`src/rtl/state_sequence_monitor_if.sv`:
```
// Bundle of the sampled state-code input, its qualifiers and the monitor's status outputs.
// master drives the samples; slave is the monitor.
interface state_sequence_monitor_if #(
    parameter int COUNT_WIDTH = 8,
    parameter int ERR_WIDTH   = 4
);
    logic                   enable;
    logic [1:0]             state;
    logic                   clear;
    logic [3:0]             phase_onehot;
    logic                   locked;
    logic                   wrap_pulse;
    logic [COUNT_WIDTH-1:0] cycle_count;
    logic                   seq_error;
    logic                   error_sticky;
    logic [ERR_WIDTH-1:0]   error_count;

    modport master (
        output enable, state, clear,
        input  phase_onehot, locked, wrap_pulse, cycle_count,
               seq_error, error_sticky, error_count
    );

    modport slave (
        input  enable, state, clear,
        output phase_onehot, locked, wrap_pulse, cycle_count,
               seq_error, error_sticky, error_count
    );
endinterface

```
`src/rtl/state_sequence_monitor.sv`:
```
// Checks that a 2-bit cyclic state code advances by exactly one step per enabled sample,
// locks onto a clean sequence, counts completed cycles and records sequence faults.
// Sample protocol: a sample is taken on each rising clock edge where enable=1; there is no
// backpressure. The locked output is the FSM state (1 = LOCKED, 0 = SEARCH).
module state_sequence_monitor #(
    parameter int COUNT_WIDTH    = 8,
    parameter int ERR_WIDTH      = 4,
    parameter int LOCK_THRESHOLD = 2
) (
    input logic                   clock,
    input logic                   reset_n,
    state_sequence_monitor_if.slave mon_if
);
    typedef enum logic {SEARCH = 1'b0, LOCKED = 1'b1} fsm_t;

    fsm_t                   fsm_q;
    logic [1:0]             prev_state_q;
    logic                   prev_valid_q;
    logic [2:0]             good_cnt_q;
    logic [3:0]             phase_q;
    logic                   wrap_q;
    logic [COUNT_WIDTH-1:0] cycle_q;
    logic                   seq_err_q;
    logic                   sticky_q;
    logic [ERR_WIDTH-1:0]   err_cnt_q;

    logic                   checked;
    logic                   legal;
    logic                   wrap_step;
    logic [2:0]             good_cnt_d;
    logic [ERR_WIDTH-1:0]   err_cnt_d;

    // 2-bit addition wraps naturally, so 3->0 counts as a legal successor.
    assign checked    = mon_if.enable && prev_valid_q;
    assign legal      = (mon_if.state == 2'(prev_state_q + 2'd1));
    assign wrap_step  = (prev_state_q == 2'd3) && (mon_if.state == 2'd0);
    assign good_cnt_d = good_cnt_q + 3'd1;
    assign err_cnt_d  = (&err_cnt_q) ? err_cnt_q : err_cnt_q + 1'b1;

    always_ff @(posedge clock or negedge reset_n) begin
        if (!reset_n) begin
            fsm_q        <= SEARCH;
            prev_state_q <= 2'd0;
            prev_valid_q <= 1'b0;
            good_cnt_q   <= 3'd0;
            phase_q      <= 4'd0;
            wrap_q       <= 1'b0;
            cycle_q      <= '0;
            seq_err_q    <= 1'b0;
            sticky_q     <= 1'b0;
            err_cnt_q    <= '0;
        end else begin
            wrap_q    <= 1'b0;
            seq_err_q <= 1'b0;
            if (mon_if.enable) begin
                prev_state_q <= mon_if.state;
                prev_valid_q <= 1'b1;
                phase_q      <= 4'b0001 << mon_if.state;
            end else begin
                prev_valid_q <= 1'b0;
                phase_q      <= 4'd0;
            end

            if (checked) begin
                case (fsm_q)
                    SEARCH: begin
                        if (!legal) begin
                            good_cnt_q <= 3'd0;
                        end else if (good_cnt_d == 3'(LOCK_THRESHOLD)) begin
                            fsm_q      <= LOCKED;
                            good_cnt_q <= 3'd0;
                        end else begin
                            good_cnt_q <= good_cnt_d;
                        end
                    end
                    LOCKED: begin
                        if (legal) begin
                            if (wrap_step) begin
                                cycle_q <= cycle_q + 1'b1;
                                wrap_q  <= 1'b1;
                            end
                        end else begin
                            seq_err_q  <= 1'b1;
                            sticky_q   <= 1'b1;
                            err_cnt_q  <= err_cnt_d;
                            fsm_q      <= SEARCH;
                            good_cnt_q <= 3'd0;
                        end
                    end
                    default: fsm_q <= SEARCH;
                endcase
            end

            // Clear wins over any same-edge increment; the pulses are left alone.
            if (mon_if.clear) begin
                cycle_q   <= '0;
                err_cnt_q <= '0;
                sticky_q  <= 1'b0;
            end
        end
    end

    assign mon_if.phase_onehot = phase_q;
    assign mon_if.locked       = (fsm_q == LOCKED);
    assign mon_if.wrap_pulse   = wrap_q;
    assign mon_if.cycle_count  = cycle_q;
    assign mon_if.seq_error    = seq_err_q;
    assign mon_if.error_sticky = sticky_q;
    assign mon_if.error_count  = err_cnt_q;
endmodule
```
`src/flat_wrapper.sv`:
```
// flat-port wrapper written by rule: the top's interface ports become plain ports
module state_sequence_monitor_flat 
#(
    parameter int COUNT_WIDTH    = 8,
    parameter int ERR_WIDTH      = 4,
    parameter int LOCK_THRESHOLD = 2
)
  (clock, reset_n, mon_if_enable, mon_if_state, mon_if_clear, mon_if_phase_onehot, mon_if_locked, mon_if_wrap_pulse, mon_if_cycle_count, mon_if_seq_error, mon_if_error_sticky, mon_if_error_count);
  state_sequence_monitor_if #(.COUNT_WIDTH(COUNT_WIDTH), .ERR_WIDTH(ERR_WIDTH)) mon_if_i ();
  input logic clock;
  input logic reset_n;
  input wire logic [$bits(mon_if_i.enable)-1:0] mon_if_enable;
  input wire logic [$bits(mon_if_i.state)-1:0] mon_if_state;
  input wire logic [$bits(mon_if_i.clear)-1:0] mon_if_clear;
  output wire logic [$bits(mon_if_i.phase_onehot)-1:0] mon_if_phase_onehot;
  output wire logic [$bits(mon_if_i.locked)-1:0] mon_if_locked;
  output wire logic [$bits(mon_if_i.wrap_pulse)-1:0] mon_if_wrap_pulse;
  output wire logic [$bits(mon_if_i.cycle_count)-1:0] mon_if_cycle_count;
  output wire logic [$bits(mon_if_i.seq_error)-1:0] mon_if_seq_error;
  output wire logic [$bits(mon_if_i.error_sticky)-1:0] mon_if_error_sticky;
  output wire logic [$bits(mon_if_i.error_count)-1:0] mon_if_error_count;
  assign mon_if_i.enable = mon_if_enable;
  assign mon_if_i.state = mon_if_state;
  assign mon_if_i.clear = mon_if_clear;
  assign mon_if_phase_onehot = mon_if_i.phase_onehot;
  assign mon_if_locked = mon_if_i.locked;
  assign mon_if_wrap_pulse = mon_if_i.wrap_pulse;
  assign mon_if_cycle_count = mon_if_i.cycle_count;
  assign mon_if_seq_error = mon_if_i.seq_error;
  assign mon_if_error_sticky = mon_if_i.error_sticky;
  assign mon_if_error_count = mon_if_i.error_count;
  state_sequence_monitor #(.COUNT_WIDTH(COUNT_WIDTH), .ERR_WIDTH(ERR_WIDTH), .LOCK_THRESHOLD(LOCK_THRESHOLD)) u_core (.clock(clock), .reset_n(reset_n), .mon_if(mon_if_i));
endmodule
```
`config.mk`:
```
export PLATFORM = asap7
export DESIGN_NAME = state_sequence_monitor_flat
export DESIGN_NICKNAME = d
export VERILOG_FILES = /design/src/rtl/state_sequence_monitor_if.sv /design/src/rtl/state_sequence_monitor.sv /design/src/flat_wrapper.sv
export SDC_FILE = /design/constraint.sdc
export NUM_CORES = 1
export LEC_CHECK = 0
export ABC_AREA = 1
export BUFFER_PORTS_ARGS = -buffer_cell BUFx2_ASAP7_75t_R
export CAP_MARGIN = 20
export CORE_UTILIZATION = 57
export CORNER = BC
export DETAILED_ROUTE_END_ITERATION = 10
export PLACE_DENSITY = 0.89
export SLEW_MARGIN = 15
export SYNTH_ARGS = -nofsm -noshare
export SYNTH_HDL_FRONTEND = slang
export SYNTH_SLANG_ARGS = --single-unit
```
`constraint.sdc`:
```
# times in ps, capacitances in fF
create_clock -name clock -period 200 [get_ports clock]
set_clock_uncertainty 5 [all_clocks]
set_input_delay 20 -clock clock [delete_from_list [all_inputs] [get_ports clock]]
set_output_delay 20 -clock clock [all_outputs]
set_load 1 [all_outputs]
```
`asap7_excerpts/config.mk`:
```
# Some lines of asap7/config.mk
# A value set with ?= is a default, which the design's own settings replace.
export DONT_USE_CELLS          = *x1p*_ASAP7* *xp*_ASAP7*
export DONT_USE_CELLS          += SDF* ICG*
export PLACE_DENSITY ?= 0.60
export MIN_ROUTING_LAYER       ?= M2
export MIN_CLK_ROUTING_LAYER   ?= M4
export MAX_ROUTING_LAYER       ?= M7
```
`asap7_excerpts/tech.lef`:
```
# Some lines of asap7/lef/asap7_tech_1x_201209.lef
LAYER M1
  TYPE ROUTING ;
  DIRECTION VERTICAL ;
  PITCH 0.036 ;
  WIDTH 0.018 ;
END M1
LAYER M2
  TYPE ROUTING ;
  DIRECTION HORIZONTAL ;
  WIDTH 0.018 ;
  PITCH 0.045 0.036 ;
END M2
LAYER M3
  TYPE ROUTING ;
  DIRECTION VERTICAL ;
  PITCH 0.036 ;
  WIDTH 0.018 ;
END M3
LAYER M4
  TYPE ROUTING ;
  DIRECTION HORIZONTAL ;
  PITCH 0.048 ;
  WIDTH 0.024 ;
END M4
LAYER M5
  TYPE ROUTING ;
  DIRECTION VERTICAL ;
  PITCH 0.048 ;
  WIDTH 0.024 ;
END M5
LAYER M6
  TYPE ROUTING ;
  DIRECTION HORIZONTAL ;
  PITCH 0.064 ;
  WIDTH 0.032 ;
END M6
LAYER M7
  TYPE ROUTING ;
  DIRECTION VERTICAL ;
  PITCH 0.064 ;
  WIDTH 0.032 ;
  TYPE ROUTING ;
  DIRECTION VERTICAL ;
END M7
# Some lines of asap7/lef/asap7sc7p5t_28_R_1x_220121a.lef
SITE asap7sc7p5t
  CLASS CORE ;
  SIZE 0.054 BY 0.270 ;
END asap7sc7p5t
```
`asap7_excerpts/setRC.tcl`:
```
# Some lines of asap7/setRC.tcl
# kohm/um and fF/um, for estimates until the routed wires are extracted.
set_layer_rc -layer M2 -resistance 4.62311E-02 -capacitance 1.84542E-01
set_layer_rc -layer M3 -resistance 3.63251E-02 -capacitance 1.53955E-01
set_layer_rc -layer M4 -resistance 2.03083E-02 -capacitance 1.89434E-01
set_layer_rc -layer M5 -resistance 1.93005E-02 -capacitance 1.71593E-01
set_layer_rc -layer M6 -resistance 1.18619E-02 -capacitance 1.76146E-01
set_layer_rc -layer M7 -resistance 1.25311E-02 -capacitance 1.47030E-01
set_wire_rc -signal -resistance 3.23151E-02 -capacitance 1.73323E-01
set_wire_rc -clock -resistance 5.13971E-02 -capacitance 1.44549E-01
```
`asap7_excerpts/cells.lib`:
```
/* An excerpt, not the whole library; the values are those that the flow read. Cells: for some kinds
   of gate, the type with the most instances after synthesis of the first run. Some cells of the
   worst setup path after layout of the first run are included. Some of that path's arcs have their
   delay table, in full. The other tables are samples, cut to their first index points. All files
   have the units and conditions of the first. Everything else is left out. */
/* asap7/lib/NLDM/asap7sc7p5t_INVBUF_RVT_FF_nldm_220122.lib.gz */
library (asap7sc7p5t_INVBUF_RVT_FF_nldm_211120) {
  delay_model : table_lookup;
  capacitive_load_unit (1,ff);
  leakage_power_unit : "1pW";
  time_unit : "1ps";
  voltage_unit : "1V";
  nom_temperature : 0;
  nom_voltage : 0.77;
  operating_conditions (PVT_0P77V_0C) {
    process : 1;
    temperature : 0;
    voltage : 0.77;
  }
  cell (INVx1_ASAP7_75t_R) {
    area : 0.04374;
    leakage_power () {
      value : 32.6162;
    }
    pin (Y) {
      direction : output;
      function : "!A";
      max_capacitance : 46.08;
    }
    pin (A) {
      direction : input;
      capacitance : 0.683716;
    }
  }
}
/* asap7/lib/NLDM/asap7sc7p5t_OA_RVT_FF_nldm_211120.lib.gz */
library (asap7sc7p5t_OA_RVT_FF_nldm_211120) {
  cell (OAI21x1_ASAP7_75t_R) {
    area : 0.11664;
    leakage_power () {
      value : 91.5746;
    }
    pin (Y) {
      direction : output;
      function : "(!A1 * !A2) + (!B)";
      max_capacitance : 46.08;
    }
    pin (A1) {
      direction : input;
      capacitance : 1.23921;
    }
    pin (A2) {
      direction : input;
      capacitance : 1.07892;
    }
    pin (B) {
      direction : input;
      capacitance : 1.37889;
    }
  }
}
/* asap7/lib/NLDM/asap7sc7p5t_SIMPLE_RVT_FF_nldm_211120.lib.gz */
library (asap7sc7p5t_SIMPLE_RVT_FF_nldm_250407) {
  lu_table_template (delay_template_7x7) {
    variable_1 : input_net_transition;
    variable_2 : total_output_net_capacitance;
  }
  cell (AND2x4_ASAP7_75t_R) {
    area : 0.1458;
    pin (Y) {
      direction : output;
      function : "(A * B)";
      max_capacitance : 184.32;
      timing () {
        related_pin : "A";
        timing_sense : positive_unate;
        timing_type : combinational;
        cell_fall (delay_template_7x7) {
          index_1 ("5, 10, 20, 40, 80, 160, 320");
          index_2 ("2.88, 5.76, 11.52, 23.04, 46.08, 92.16, 184.32");
          values ( \
            "14.2719, 16.503, 20.3198, 27.2873, 40.8339, 67.7244, 121.445", \
            "15.9704, 18.202, 22.021, 29.0008, 42.5508, 69.4393, 123.17", \
            "19.2737, 21.5035, 25.3264, 32.3034, 45.8536, 72.7428, 126.48", \
            "24.3851, 26.717, 30.6194, 37.6596, 51.2071, 78.1241, 131.834", \
            "31.6507, 34.1595, 38.2088, 45.3328, 58.9173, 85.8292, 139.525", \
            "42.1479, 44.9063, 49.266, 56.5501, 70.1588, 97.037, 150.771", \
            "57.9601, 61.1127, 65.9182, 73.6044, 87.3246, 114.126, 167.777" \
          );
        }
      }
    }
    pin (A) {
      direction : input;
      capacitance : 1.12829;
    }
    pin (B) {
      direction : input;
      capacitance : 1.0873;
    }
  }
  cell (NAND2x1_ASAP7_75t_R) {
    area : 0.08748;
    cell_leakage_power : 73.0228;
    leakage_power () {
      value : 73.0228;
    }
    pin (Y) {
      direction : output;
      function : "(!A) + (!B)";
      max_capacitance : 46.08;
    }
    pin (A) {
      direction : input;
      capacitance : 1.07898;
    }
    pin (B) {
      direction : input;
      capacitance : 1.08055;
    }
  }
  cell (NOR2x1_ASAP7_75t_R) {
    area : 0.08748;
    cell_leakage_power : 45.8729;
    leakage_power () {
      value : 45.8729;
    }
    pin (Y) {
      direction : output;
      function : "(!A * !B)";
      max_capacitance : 46.08;
    }
    pin (A) {
      direction : input;
      capacitance : 1.08944;
    }
    pin (B) {
      direction : input;
      capacitance : 1.10419;
    }
  }
  cell (NOR2x2_ASAP7_75t_R) {
    area : 0.1458;
    pin (Y) {
      direction : output;
      function : "(!A * !B)";
      max_capacitance : 92.16;
      timing () {
        related_pin : "A";
        timing_sense : negative_unate;
        timing_type : combinational;
        cell_rise (delay_template_7x7) {
          index_1 ("5, 10, 20, 40, 80, 160, 320");
          index_2 ("1.44, 2.88, 5.76, 11.52, 23.04, 46.08, 92.16");
          values ( \
            "6.8297, 8.7579, 12.5229, 19.9704, 34.7929, 64.4084, 123.62", \
            "8.0315, 10.0268, 13.8147, 21.2859, 36.1249, 65.7731, 124.969", \
            "9.58337, 11.9701, 16.1739, 23.7155, 38.6001, 68.2467, 127.481", \
            "11.6661, 14.6001, 19.6314, 28.2149, 43.3857, 73.1102, 132.35", \
            "14.1402, 18.0453, 24.4266, 34.8936, 52.2971, 82.6742, 142.055", \
            "16.9904, 22.2108, 30.758, 44.065, 65.2626, 100.323, 161.283", \
            "20.6604, 27.5909, 38.731, 56.3035, 83.4551, 126.25, 196.536" \
          );
        }
      }
    }
    pin (A) {
      direction : input;
      capacitance : 2.10831;
    }
    pin (B) {
      direction : input;
      capacitance : 2.22658;
    }
  }
}
/* asap7/lib/NLDM/asap7sc7p5t_SEQ_RVT_FF_nldm_220123.lib */
library (asap7sc7p5t_SEQ_RVT_FF_nldm_220123) {
  lu_table_template (delay_template_7x7) {
    variable_1 : input_net_transition;
    variable_2 : total_output_net_capacitance;
  }
  power_lut_template (passive_power_template_7x1) {
    variable_1 : input_transition_time;
  }
  cell (DFFASRHQNx1_ASAP7_75t_R) {
    area : 0.37908;
    leakage_power () {
      value : 190.671;
    }
    pin (QN) {
      direction : output;
      function : "IQN";
      max_capacitance : 46.08;
      timing () {
        related_pin : "CLK";
        timing_sense : non_unate;
        timing_type : rising_edge;
        cell_rise (delay_template_7x7) {
          index_1 ("5, 10, 20, 40, 80, 160, 320");
          index_2 ("0.72, 1.44, 2.88, 5.76, 11.52, 23.04, 46.08");
          values ( \
            "36.9439, 40.4758, 46.3054, 55.9834, 72.4464, 103.23, 163.707", \
            "38.459, 42.001, 47.8334, 57.5094, 74.0094, 104.727, 165.441", \
            "41.1668, 44.7092, 50.5411, 60.2201, 76.7139, 107.432, 168.159", \
            "45.1073, 48.6359, 54.4694, 64.1477, 80.6348, 111.372, 172.001", \
            "50.24, 53.786, 59.6159, 69.2883, 85.7843, 116.456, 177.253", \
            "56.9003, 60.432, 66.263, 75.9417, 92.3965, 123.158, 183.723", \
            "64.9872, 68.507, 74.3301, 83.9773, 100.474, 131.281, 191.669" \
          );
        }
      }
    }
    pin (CLK) {
      direction : input;
      capacitance : 0.503152;
      internal_power () {
        when : "(!D * !RESETN * !SETN * !QN)";
        rise_power (passive_power_template_7x1) {
          index_1 ("5, 10, 20");
          values ( \
            "0.3345, 0.32966, 0.324972" \
          );
        }
      }
    }
    pin (D) {
      direction : input;
      capacitance : 0.623429;
    }
    pin (RESETN) {
      direction : input;
      capacitance : 0.802909;
    }
    pin (SETN) {
      direction : input;
      capacitance : 1.16446;
    }
    ff (IQN,IQNN) {
      clear : "!SETN";
      clocked_on : "CLK";
      next_state : "!D";
      preset : "!RESETN";
    }
  }
}
```
# Word level (Yosys, flattened, before mapping)
# Index checks and enable logic that the tools add are counted.
# Widths: inputs -> output; s select.
[word_totals] reg_bits=26 input_bits=6 elab_cells=65
[classes] n_addsub=4 eq_ne=6 shifts=1 mux=31 bitwise_logic=1 n_reduce_logical=12
[op_table] cell="$mux 8" n=5
[op_table] cell="$mux 4" n=6
[op_table] cell="$mux 1" n=15
[op_table] cell="$reduce_and 4->1" n=3
[op_table] cell="$mux 3" n=3
[op_table] cell="$add 8x1->8 const B" n=1
[op_table] cell="$reduce_bool 2->1" n=4
[op_table] cell="$ne 2x2->1 const B" n=3
[op_table] cell="$pmux 3 s2" n=1
[op_table] cell="$add 4x1->4 const B" n=1
[op_table] cell="$shl 1x2->4 const A" n=1
[op_table] cell="$add 3x1->3 const B" n=1
[op_table] cell="$eq 3x2->1 const B" n=1
[op_table] cell="$reduce_and 3->1" n=1
[op_table] cell="$add 2x1->2 const B" n=1
[op_table] cell="$eq 2x2->1" n=1
[op_table] cell="$eq 2x2->1 const B" n=1
[op_table] cell="$logic_and 1x1->1" n=2
[op_table] cell="$logic_not 2->1" n=1
[op_table] cell="$pmux 1 s2" n=1
[op_table] cell="$reduce_and 2->1" n=1
[op_table] cell="$not 1->1" n=1

# Logic depth before layout (Yosys ltp)
# Gate-level depths: netlist of the first run.
[logic_depth] word_depth=7 mapped_depth=9 ltp_nobuf=8

# Worst setup path after synthesis of the first run
# No wires, ideal clock.
[synth_path] path_kind="register -> register" start="register u_core.prev_state_q[1]" end="register u_core.good_cnt_q[1]" setup_ps=15.0 t_arrival_ps=161.4 slack_ps=18.5 path_stages_with_launch=8 n_path_buf=0 path_cell_list="DFFASRHQNx1 > XOR2x2 > NAND2x1 > NAND2x1 > NOR2x1 > NOR2x1 > INVx1 > OAI21x1"
[synth_via] elab_chain_len=4 word_cells_on_any_way=6
[synth_lines] item="start: declaration" line_no="state_sequence_monitor.sv:17" source="logic [1:0] prev_state_q;"
[synth_lines] item="start signal: assignment" line_no="state_sequence_monitor.sv:56" source="prev_state_q <= mon_if.state;"
[synth_lines] item="$add 2x1->2 (*)" line_no="state_sequence_monitor.sv:35" source="assign legal = (mon_if.state == 2'(prev_state_q + 2'd1));"
[synth_lines] item="$eq 2x2->1 (*)" line_no="state_sequence_monitor.sv:35"
[synth_lines] item="$mux 3 or $ne 2x2->1 (tied branches)"
[synth_lines] item="$pmux 3 s2 or $reduce_and 2->1 (tied branches)"
[synth_lines] item="end signal: assignment" line_no="state_sequence_monitor.sv:73" source="good_cnt_q <= good_cnt_d;"
[synth_lines] item="end: declaration" line_no="state_sequence_monitor.sv:19" source="logic [2:0] good_cnt_q;"
# Every way passes the cells marked *; elsewhere a longest branch is shown, timed or not.
# A chain may end at the register's enable or synchronous reset.

# Final worst setup path of the first run
[layout_path] start="register u_core.prev_state_q[1]" end="register u_core.cycle_q[5], in the netlist u_core.mon_if.cycle_count[5]"
[layout_via] elab_chain_len=4 word_cells_on_any_way=7
[layout_lines] item="$add 2x1->2 or $eq 2x2->1 (tied branches)" line_no="state_sequence_monitor.sv:35, state_sequence_monitor.sv:36"
[layout_lines] item="$eq 2x2->1 or $logic_and 1x1->1 (tied branches)" line_no="state_sequence_monitor.sv:35, state_sequence_monitor.sv:36"
[layout_lines] item="$reduce_bool 2->1 (no line)"
[layout_lines] item="$reduce_and 4->1 (no line) (*)"
[layout_lines] item="end signal: assignment" line_no="state_sequence_monitor.sv:79" source="cycle_q <= cycle_q + 1'b1;"
[layout_lines] item="end: declaration" line_no="state_sequence_monitor.sv:22" source="logic [COUNT_WIDTH-1:0] cycle_q;"
# Marks and branches as above.

# The excerpt's cells in the synthesized netlist of the first run
[synth_cell_usage] lib_cell="INVx1" n=32 area_um2=1.400
[synth_cell_usage] lib_cell="DFFASRHQNx1" n=26 area_um2=9.856
[synth_cell_usage] lib_cell="NOR2x1" n=17 area_um2=1.487
[synth_cell_usage] lib_cell="NAND2x1" n=14 area_um2=1.225
[synth_cell_usage] lib_cell="OAI21x1" n=13 area_um2=1.516
[synth_cell_usage] lib_cell="NOR2x2" n=4 area_um2=0.583
[synth_cell_usage] lib_cell="AND2x4" n=1 area_um2=0.146
[synth_cell_usage] lib_cell="other types (17)" n=55 area_um2=5.876
[synth_cell_usage] lib_cell="all cells" n=162 area_um2=22.089

# Cell delays on the worst setup path of the routed design of the first run
# Extracted parasitics: loads include the wires, and delays are computed at the effective capacitance, not at the whole load.
[layout_path_start] path_kind="register -> register" launch_clock_arrival_ps=36.3
[layout_path_arcs] lib_cell="DFFASRHQNx1" pins="CLK to QN" edges="rise to rise" input_wire_delay_ps=0.0 input_transition_ps=30.3 fanout=5 output_load_fF=4.99 cell_delay_ps=59.5
[layout_path_arcs] lib_cell="NOR2x1" pins="A to Y" edges="rise to fall" input_wire_delay_ps=0.2 input_transition_ps=40.9 fanout=2 output_load_fF=3.40 cell_delay_ps=23.4
[layout_path_arcs] lib_cell="NAND2x2" pins="A to Y" edges="fall to rise" input_wire_delay_ps=0.3 input_transition_ps=28.1 fanout=2 output_load_fF=3.40 cell_delay_ps=17.4
[layout_path_arcs] lib_cell="NOR2x2" pins="A to Y" edges="rise to fall" input_wire_delay_ps=0.3 input_transition_ps=19.6 fanout=6 output_load_fF=6.60 cell_delay_ps=17.5
[layout_path_arcs] lib_cell="NAND2x2" pins="B to Y" edges="fall to rise" input_wire_delay_ps=0.9 input_transition_ps=23.2 fanout=4 output_load_fF=4.84 cell_delay_ps=16.6
[layout_path_arcs] lib_cell="NOR2x2" pins="B to Y" edges="rise to fall" input_wire_delay_ps=0.4 input_transition_ps=21.2 fanout=4 output_load_fF=4.68 cell_delay_ps=14.3
[layout_path_arcs] lib_cell="AND2x4" pins="A to Y" edges="fall to fall" input_wire_delay_ps=0.2 input_transition_ps=21.2 fanout=1 output_load_fF=2.32 cell_delay_ps=19.1
[layout_path_arcs] lib_cell="NOR2x2" pins="A to Y" edges="fall to rise" input_wire_delay_ps=0.2 input_transition_ps=6.8 fanout=1 output_load_fF=0.76 cell_delay_ps=6.3
[layout_capture] t_arrival_ps=213.0 required_ps=218.8 slack_ps=5.9

==> metrics.csv, run 1 <==
stage;metric;value;unit
critical_path;r2r setup slk;6;ps
timing;count of final hold-check violations;4;
cells_and_area;commonest non-fill, non-tap cells in the layout;38 x BUFx2, 32 x INVx1, 26 x DFFASRHQNx1, 26 x TIEHIx1, 17 x NOR2x1;
die;die width;8.23;microns
power_and_ir_drop;Sw Pwr;148;uW
critical_path;Worst Path Required;219;ps
timing;worst hold margin;-0.841;ps
global_route;GR Util All Layers;6.45;%
power_and_ir_drop;pwr dens;13900;nW/um^2
clock_tree;Sink Count;26;
cells_and_area;ant diodes;0;
routing;Vias/cell;5.41;
clock_tree;hold_buf cts;10;
routing;post-route ant nets;0;
logic_synthesis;sequential share of the synthesized area;44.6;%
die;core area;36.6;sq um
timing;count of pins over their slew limit;0;
die;Core Rows;22;
clock_tree;Clock Path Buffers;2;
run_status;violated checks;hold timing;
power_and_ir_drop;Tot Pwr;377;uW
cells_and_area;footprint of the multi-input gates;10.2;sq um
routing;WL/cell;1.21;microns
timing;RSZ-0062 raised after global routing;false;
timing;setup_tns;0;ps
critical_path;CP Class;reg2reg;
die;DIE AREA;67.7;sq um
placement;global placer's final weighted congestion;0.507;
clock_tree;Clock transition at path regs;30;ps
clock_tree;number of CTS-inserted buffers;3;
routing;number of DRC markers in iteration 0;43;
routing;first-pass detailed-route iteration total;4;
cells_and_area;Final nets;232;
clock_tree;setup bufs post-CTS;0;
global_route;vias in the first global route;1358;
critical_path;FF-to-FF Start;u_core.prev_state_q[1];
clock_tree;Gates resized, CTS repair;0;
critical_path;Worst Reg-to-Reg Cells;7;
routing;# DRC;0;
power_and_ir_drop;Pint;229;uW
worst_hold_path;worst min-delay path class;in2async;
routing;DR vias;1451;
logic_synthesis;cells after synthesis;162;
logic_synthesis;Yosys cell types;24;
die;io pins;26;
cells_and_area;register area;9.86;sq um
cells_and_area;fill count;198;
power_and_ir_drop;leakage;12.5;nW
timing;min Tclk post-route;194;ps
power_and_ir_drop;Clk pwr share;20.2;%
clock_tree;Clk Latency, worst-skew pair;36;ps
global_route;grt ovf;0;
cells_and_area;most common cell after layout, fill and taps aside;BUFx2;
die;Initial Util;60.4;%
critical_path;reg2reg end;u_core.mon_if.cycle_count[5];
cells_and_area;share of layout cells above drive strength 1;29.5;%
timing;Fmax;5150;MHz
critical_path;CP Data Arrival Time;213;ps
power_and_ir_drop;sw frac;39.3;%
run_status;status;finished with violations;
power_and_ir_drop;Logic pwr share;36.4;%
timing;worst-margin pin slew;46.1;ps
timing;Period Utilization, post-route;97.1;%
cells_and_area;non-filler instance count after layout;268;
logic_synthesis;area of the mapped netlist;22.1;sq um
placement;Detailed Place HPWL;253;microns
power_and_ir_drop;Worst VDD drop;5400;uV
die;Die H;8.23;microns
logic_synthesis;synthesis warning total;1;
global_route;first-pass GRT wire length;566;microns
global_route;largest net degree at the start of global routing;15;
critical_path;Startpoint Class;register;
placement;Placed Cells incl. Taps;255;
critical_path;CP Max Fanout;6;
cells_and_area;P&R area growth vs syn;22.4;%
timing;setup violators final;0;
placement;input/output buffers;25;
routing;WL final;324;microns
clock_tree;CTS tree;built;
logic_synthesis;Syn Area/Cell;0.136;sq um
power_and_ir_drop;Seq pwr share;43.4;%
logic_synthesis;Synth Register Bits;26;
timing;Worst slew margin;85.6;%
job;maxcap violations;0;
critical_path;Crit. End Element;register;
clock_tree;root buffer cell;BUFx2;
clock_tree;H-Tree Level Count;1;
==> cells in the mapped netlist <==
library cell  number  area, sq um
NAND3x1            2        0.321
AND3x1             9        0.787
INVx2              2        0.117
XNOR2x2            3        0.481
AND2x4             1        0.146
OA21x2             5        0.510
BUFx6f             2        0.292
XOR2x2             2        0.321
NOR2x2             4        0.583
BUFx2              1       0.0729
NAND2x1           14         1.22
NOR3x1             1        0.160
NOR2x1            17         1.49
AND2x2             5        0.437
NAND2x2            3        0.437
AOI21x1            7        0.816
OR4x1              1        0.102
INVx5              1        0.102
DFFASRHQNx1       26         9.86
OAI21x1           13         1.52
TIEHIx1            1       0.0437
AO21x1             7        0.612
OR3x1              3        0.262
INVx1             32         1.40
==> critical path, stage by stage (launching register included) <==
cell	delay [ps]
DFFASRHQNx1	60
NOR2x1	23
NAND2x2	17
NOR2x2	17
NAND2x2	17
NOR2x2	14
AND2x4	19
NOR2x2	6
==> sequential cells by signal, indices dropped and copies added, names as in the netlist <==
signal / cells
u_core.mon_if.phase_onehot: 4
u_core.mon_if.error_sticky: 1
u_core.mon_if.seq_error: 1
u_core.mon_if.locked: 1
u_core.mon_if.error_count: 4
u_core.prev_state_q: 2
u_core.mon_if.cycle_count: 8
u_core.prev_valid_q: 1
u_core.good_cnt_q: 3
u_core.mon_if.wrap_pulse: 1
==> kinds of logic (layout without fill, tap and decap cells) <==
kind of cell	count (synthesis)	after routing	synth area share, %
AOI/OAI and AO/OA	32	32	15.6
buffers and inverters	38	75	8.98
and+or+nand+nor	60	60	26.9
xor gates and xnor gates	5	5	3.63
other	1	26	0.198
DFF	26	26	44.6
==> worst max path at each step <==
stage / cells after the start / endpoint / from
4_1_cts: 7 / u_core.mon_if.cycle_count[5] / u_core.prev_state_q[1]
2_1_floorplan: 7 / u_core.good_cnt_q[1] / u_core.prev_state_q[1]
5_1_grt: 7 / u_core.mon_if.cycle_count[5] / u_core.prev_state_q[1]
3_3_place_gp: 7 / u_core.mon_if.cycle_count[5] / u_core.prev_state_q[1]
6_report: 7 / u_core.mon_if.cycle_count[5] / u_core.prev_state_q[1]
3_5_place_dp: 7 / u_core.mon_if.cycle_count[5] / u_core.prev_state_q[1]
==> through the flow <==
stage	utilization [%]	hold WS (ps)	area (sq um)	setup WS (ps)
finish	74.0	-0.841	27.0	5.87
global route	74.0	0.215	27.0	0.227
CTS	74.0	0.476	27.0	6.67
detailed placement	71.4	27.7	26.1	11.3
global placement	71.4	27.8	26.1	13.9
floorplan	-	-1.90	23.2	18.5
==> layout make-up <==
cell class | instances | area share (%)
Tie cell | 26 | 4.20
Timing Repair Buffer | 37 | 10.1
Multi-Input combinational cell | 97 | 37.7
Tap cell | 44 | 4.74
Clock buffer | 3 | 0.809
Sequential cell | 26 | 36.4
Inverter | 35 | 5.98
==> power by group through the flow <==
stage,Clock [mW],Combinational [mW],Sequential (mW)
final,0.0760,0.137,0.164
after CTS,0.0765,0.138,0.164
after global routing,0.0817,0.144,0.165
after global placement,0,0.133,0.168
after detailed placement,0,0.133,0.168
after floorplan,0,0.113,0.166
==> routing by layer <==
| metal | vias to the layer above | global-route usage, % | routed length, microns |
|---|---|---|---|
| M1 | 594 | - | - |
| M2 | 764 | 14.6 | 121 |
| M3 | 70 | 12.7 | 164 |
| M4 | 23 | 1.54 | 20 |
| M5 | 0 | 2.96 | 17 |
| M6 | 0 | 0 | 0 |
| M7 | - | 0 | 0 |
Power figures use the tool's default switching activity.
==> inputs of run 2 (changes only) <==
--- a/config.mk
+++ b/config.mk
@@ -12,6 +12,7 @@
 export CORNER = BC
 export DETAILED_ROUTE_END_ITERATION = 10
 export PLACE_DENSITY = 0.89
+export SETUP_SLACK_MARGIN = 10.0
 export SLEW_MARGIN = 15
 export SYNTH_ARGS = -nofsm -noshare
 export SYNTH_HDL_FRONTEND = slang
==> run 2 against run 1 <==
Against the previous run:
- the run still ends with hold timing unresolved
- count of clock-buffer cells in the layout unchanged
- worst hold slack improved by 0.75 ps
- first-iteration DRC count decreased by 21%
- global-route usage increased by 0.087 points
- die area unchanged
- total power increased by 0.56%
- wire length increased by 2.5%
- worst setup slack improved by 10 ps
- via count increased by 0.76%
- critical path type unchanged
- largest cell class unchanged
==> metrics.csv, run 2 (synthesis gave the netlist of run 1 again) <==
stage;metric;value;unit
routing;post-route ant nets;0;
cells_and_area;Final Util;74.4;%
routing;WL final;332;microns
cells_and_area;most common cell after layout, fill and taps aside;BUFx2;
power_and_ir_drop;Worst VDD drop;5400;uV
timing;min Tclk post-route;184;ps
cells_and_area;max FFs per register;8;
timing;Period Utilization, post-route;91.8;%
clock_tree;Clk Latency, worst-skew pair;36;ps
critical_path;CP Max Fanout;6;
routing;first-pass detailed-route iteration total;4;
cells_and_area;register area;9.86;sq um
critical_path;CP Class;reg2reg;
global_route;grt ovf;0;
power_and_ir_drop;leakage;12.6;nW
clock_tree;H-Tree Level Count;1;
critical_path;Crit. End Element;register;
timing;worst hold margin;-0.0885;ps
clock_tree;CTS tree;built;
cells_and_area;Final nets;234;
placement;input/output buffers;25;
timing;Fmax;5450;MHz
run_status;status;finished with violations;
timing;worst-margin pin slew;45.5;ps
timing;RSZ-0062 raised after global routing;false;
cells_and_area;P&R area growth vs syn;23.2;%
global_route;GR Layer Usage M2;14.5;%
power_and_ir_drop;pwr dens;13900;nW/um^2
timing;count of final hold-check violations;2;
clock_tree;Clock Path Buffers;2;
die;core area;36.6;sq um
cells_and_area;commonest non-fill, non-tap cells in the layout;38 x BUFx2, 32 x INVx1, 26 x DFFASRHQNx1, 26 x TIEHIx1, 17 x NOR2x1;
global_route;vias in the first global route;1373;
clock_tree;Sink Count;26;
placement;Detailed Place HPWL;253;microns
global_route;GR Util All Layers;6.54;%
global_route;M4 usage;1.54;%
die;die width;8.23;microns
timing;setup_tns;0;ps
clock_tree;root buffer cell;BUFx2;
routing;# DRC;0;
critical_path;CP Data Arrival Time;202;ps
clock_tree;Clock transition at path regs;30;ps
cells_and_area;footprint of the multi-input gates;10.2;sq um
timing;setup violators final;0;
global_route;M3 Resource Use GR;13.2;%
cells_and_area;ant diodes;0;
routing;DR vias;1462;
clock_tree;Gates resized, CTS repair;0;
die;io pins;26;
global_route;gr busiest metal;M2;
critical_path;Worst Path Required;219;ps
worst_hold_path;worst min-delay path class;in2async;
job;maxcap violations;0;
global_route;first-pass GRT wire length;571;microns
die;Core Rows;22;
run_status;violated checks;hold timing;
routing;Vias/cell;5.41;
routing;number of DRC markers in iteration 0;34;
cells_and_area;share of layout cells above drive strength 1;30.1;%
power_and_ir_drop;Tot Pwr;379;uW
routing;WL/cell;1.23;microns
clock_tree;number of CTS-inserted buffers;3;
cells_and_area;fill count;197;
critical_path;Startpoint Class;register;
global_route;largest net degree at the start of global routing;15;
die;Die H;8.23;microns
timing;count of pins over their slew limit;0;
timing;Worst slew margin;85.8;%
die;DIE AREA;67.7;sq um
placement;global placer's final weighted congestion;0.507;
die;Initial Util;60.4;%
[run 2: worst max-delay path, cell delays in order, from the launching register on]
cell and delay (ps):
DFFASRHQNx1 54, NOR2x1 19, NAND2x2 16, NOR2x2 17
NAND2x2 17, NOR2x2 14, AND2x4 19, NOR2x2 6
[run 2: worst paths after layout]
kind / startpoint / endpoint / slack (ps) / cells past startpoint
setup / recovery: u_core.prev_state_q[1] / u_core.mon_if.cycle_count[5] / 16 / 7
hold / removal: reset_n / u_core.mon_if.error_count[3] / -0.09 / 3
setup reg to reg: u_core.prev_state_q[1] / u_core.mon_if.cycle_count[5] / 16 / 7
hold reg to reg: u_core.good_cnt_q[2] / u_core.good_cnt_q[2] / 38 / 1
max in group asynchronous: reset_n / u_core.mon_if.cycle_count[7] / 142 / 4
min in group clock: mon_if_state[0] / u_core.mon_if.phase_onehot[1] / 4 / 3
[run 2: final cells by class]
type	count	share of cell area, %
Timing Repair Buffer	39	10.7
Tie cell	26	4.18
Sequential cell	26	36.2
Inverter	35	5.95
Clock buffer	3	0.803
Tap cell	44	4.71
Multi-Input combinational cell	97	37.5
[run 2: repair_timing]
item | 4_1_cts | 5_1_grt
gates cloned | 0 | 0
setup buffers | 1 | 1
pin swaps | 0 | 1
setup endpoints to repair | 1 | 2
hold buffers | 10 | 0
endpoints found under the hold margin | 35 | 0
[run 2: per-layer routing]
metal	up-vias	routed length, microns	part of all wire [%]
M1	598	-	-
M2	770	123	37
M3	71	171	52
M4	23	20	6.0
M5	0	17	5.1
M6	0	0	0
M7	-	0	0
[run 2: where the power goes]
group | internal, mW | leakage (nW) | total (mW) | switching, mW
combinational | 0.0653 | 9.82 | 0.140 | 0.0749
clock | 0.0207 | 0.130 | 0.0758 | 0.0551
sequential | 0.145 | 2.69 | 0.163 | 0.0186
total | 0.231 | 12.6 | 0.379 | 0.149
[run 2: through the flow]
step / hold WS [ps] / cell area, sq um / instances / worst slack, ps
final: -0.0885 / 27.2 / 270 / 16.4
after global routing: 0.519 / 27.2 / 270 / 11.2
after CTS: 0.476 / 27.1 / 269 / 15.4
after detailed placement: 27.7 / 26.1 / 255 / 11.3
after global placement: 27.8 / 26.1 / 255 / 13.9
after floorplan: -1.90 / 23.2 / 187 / 18.5
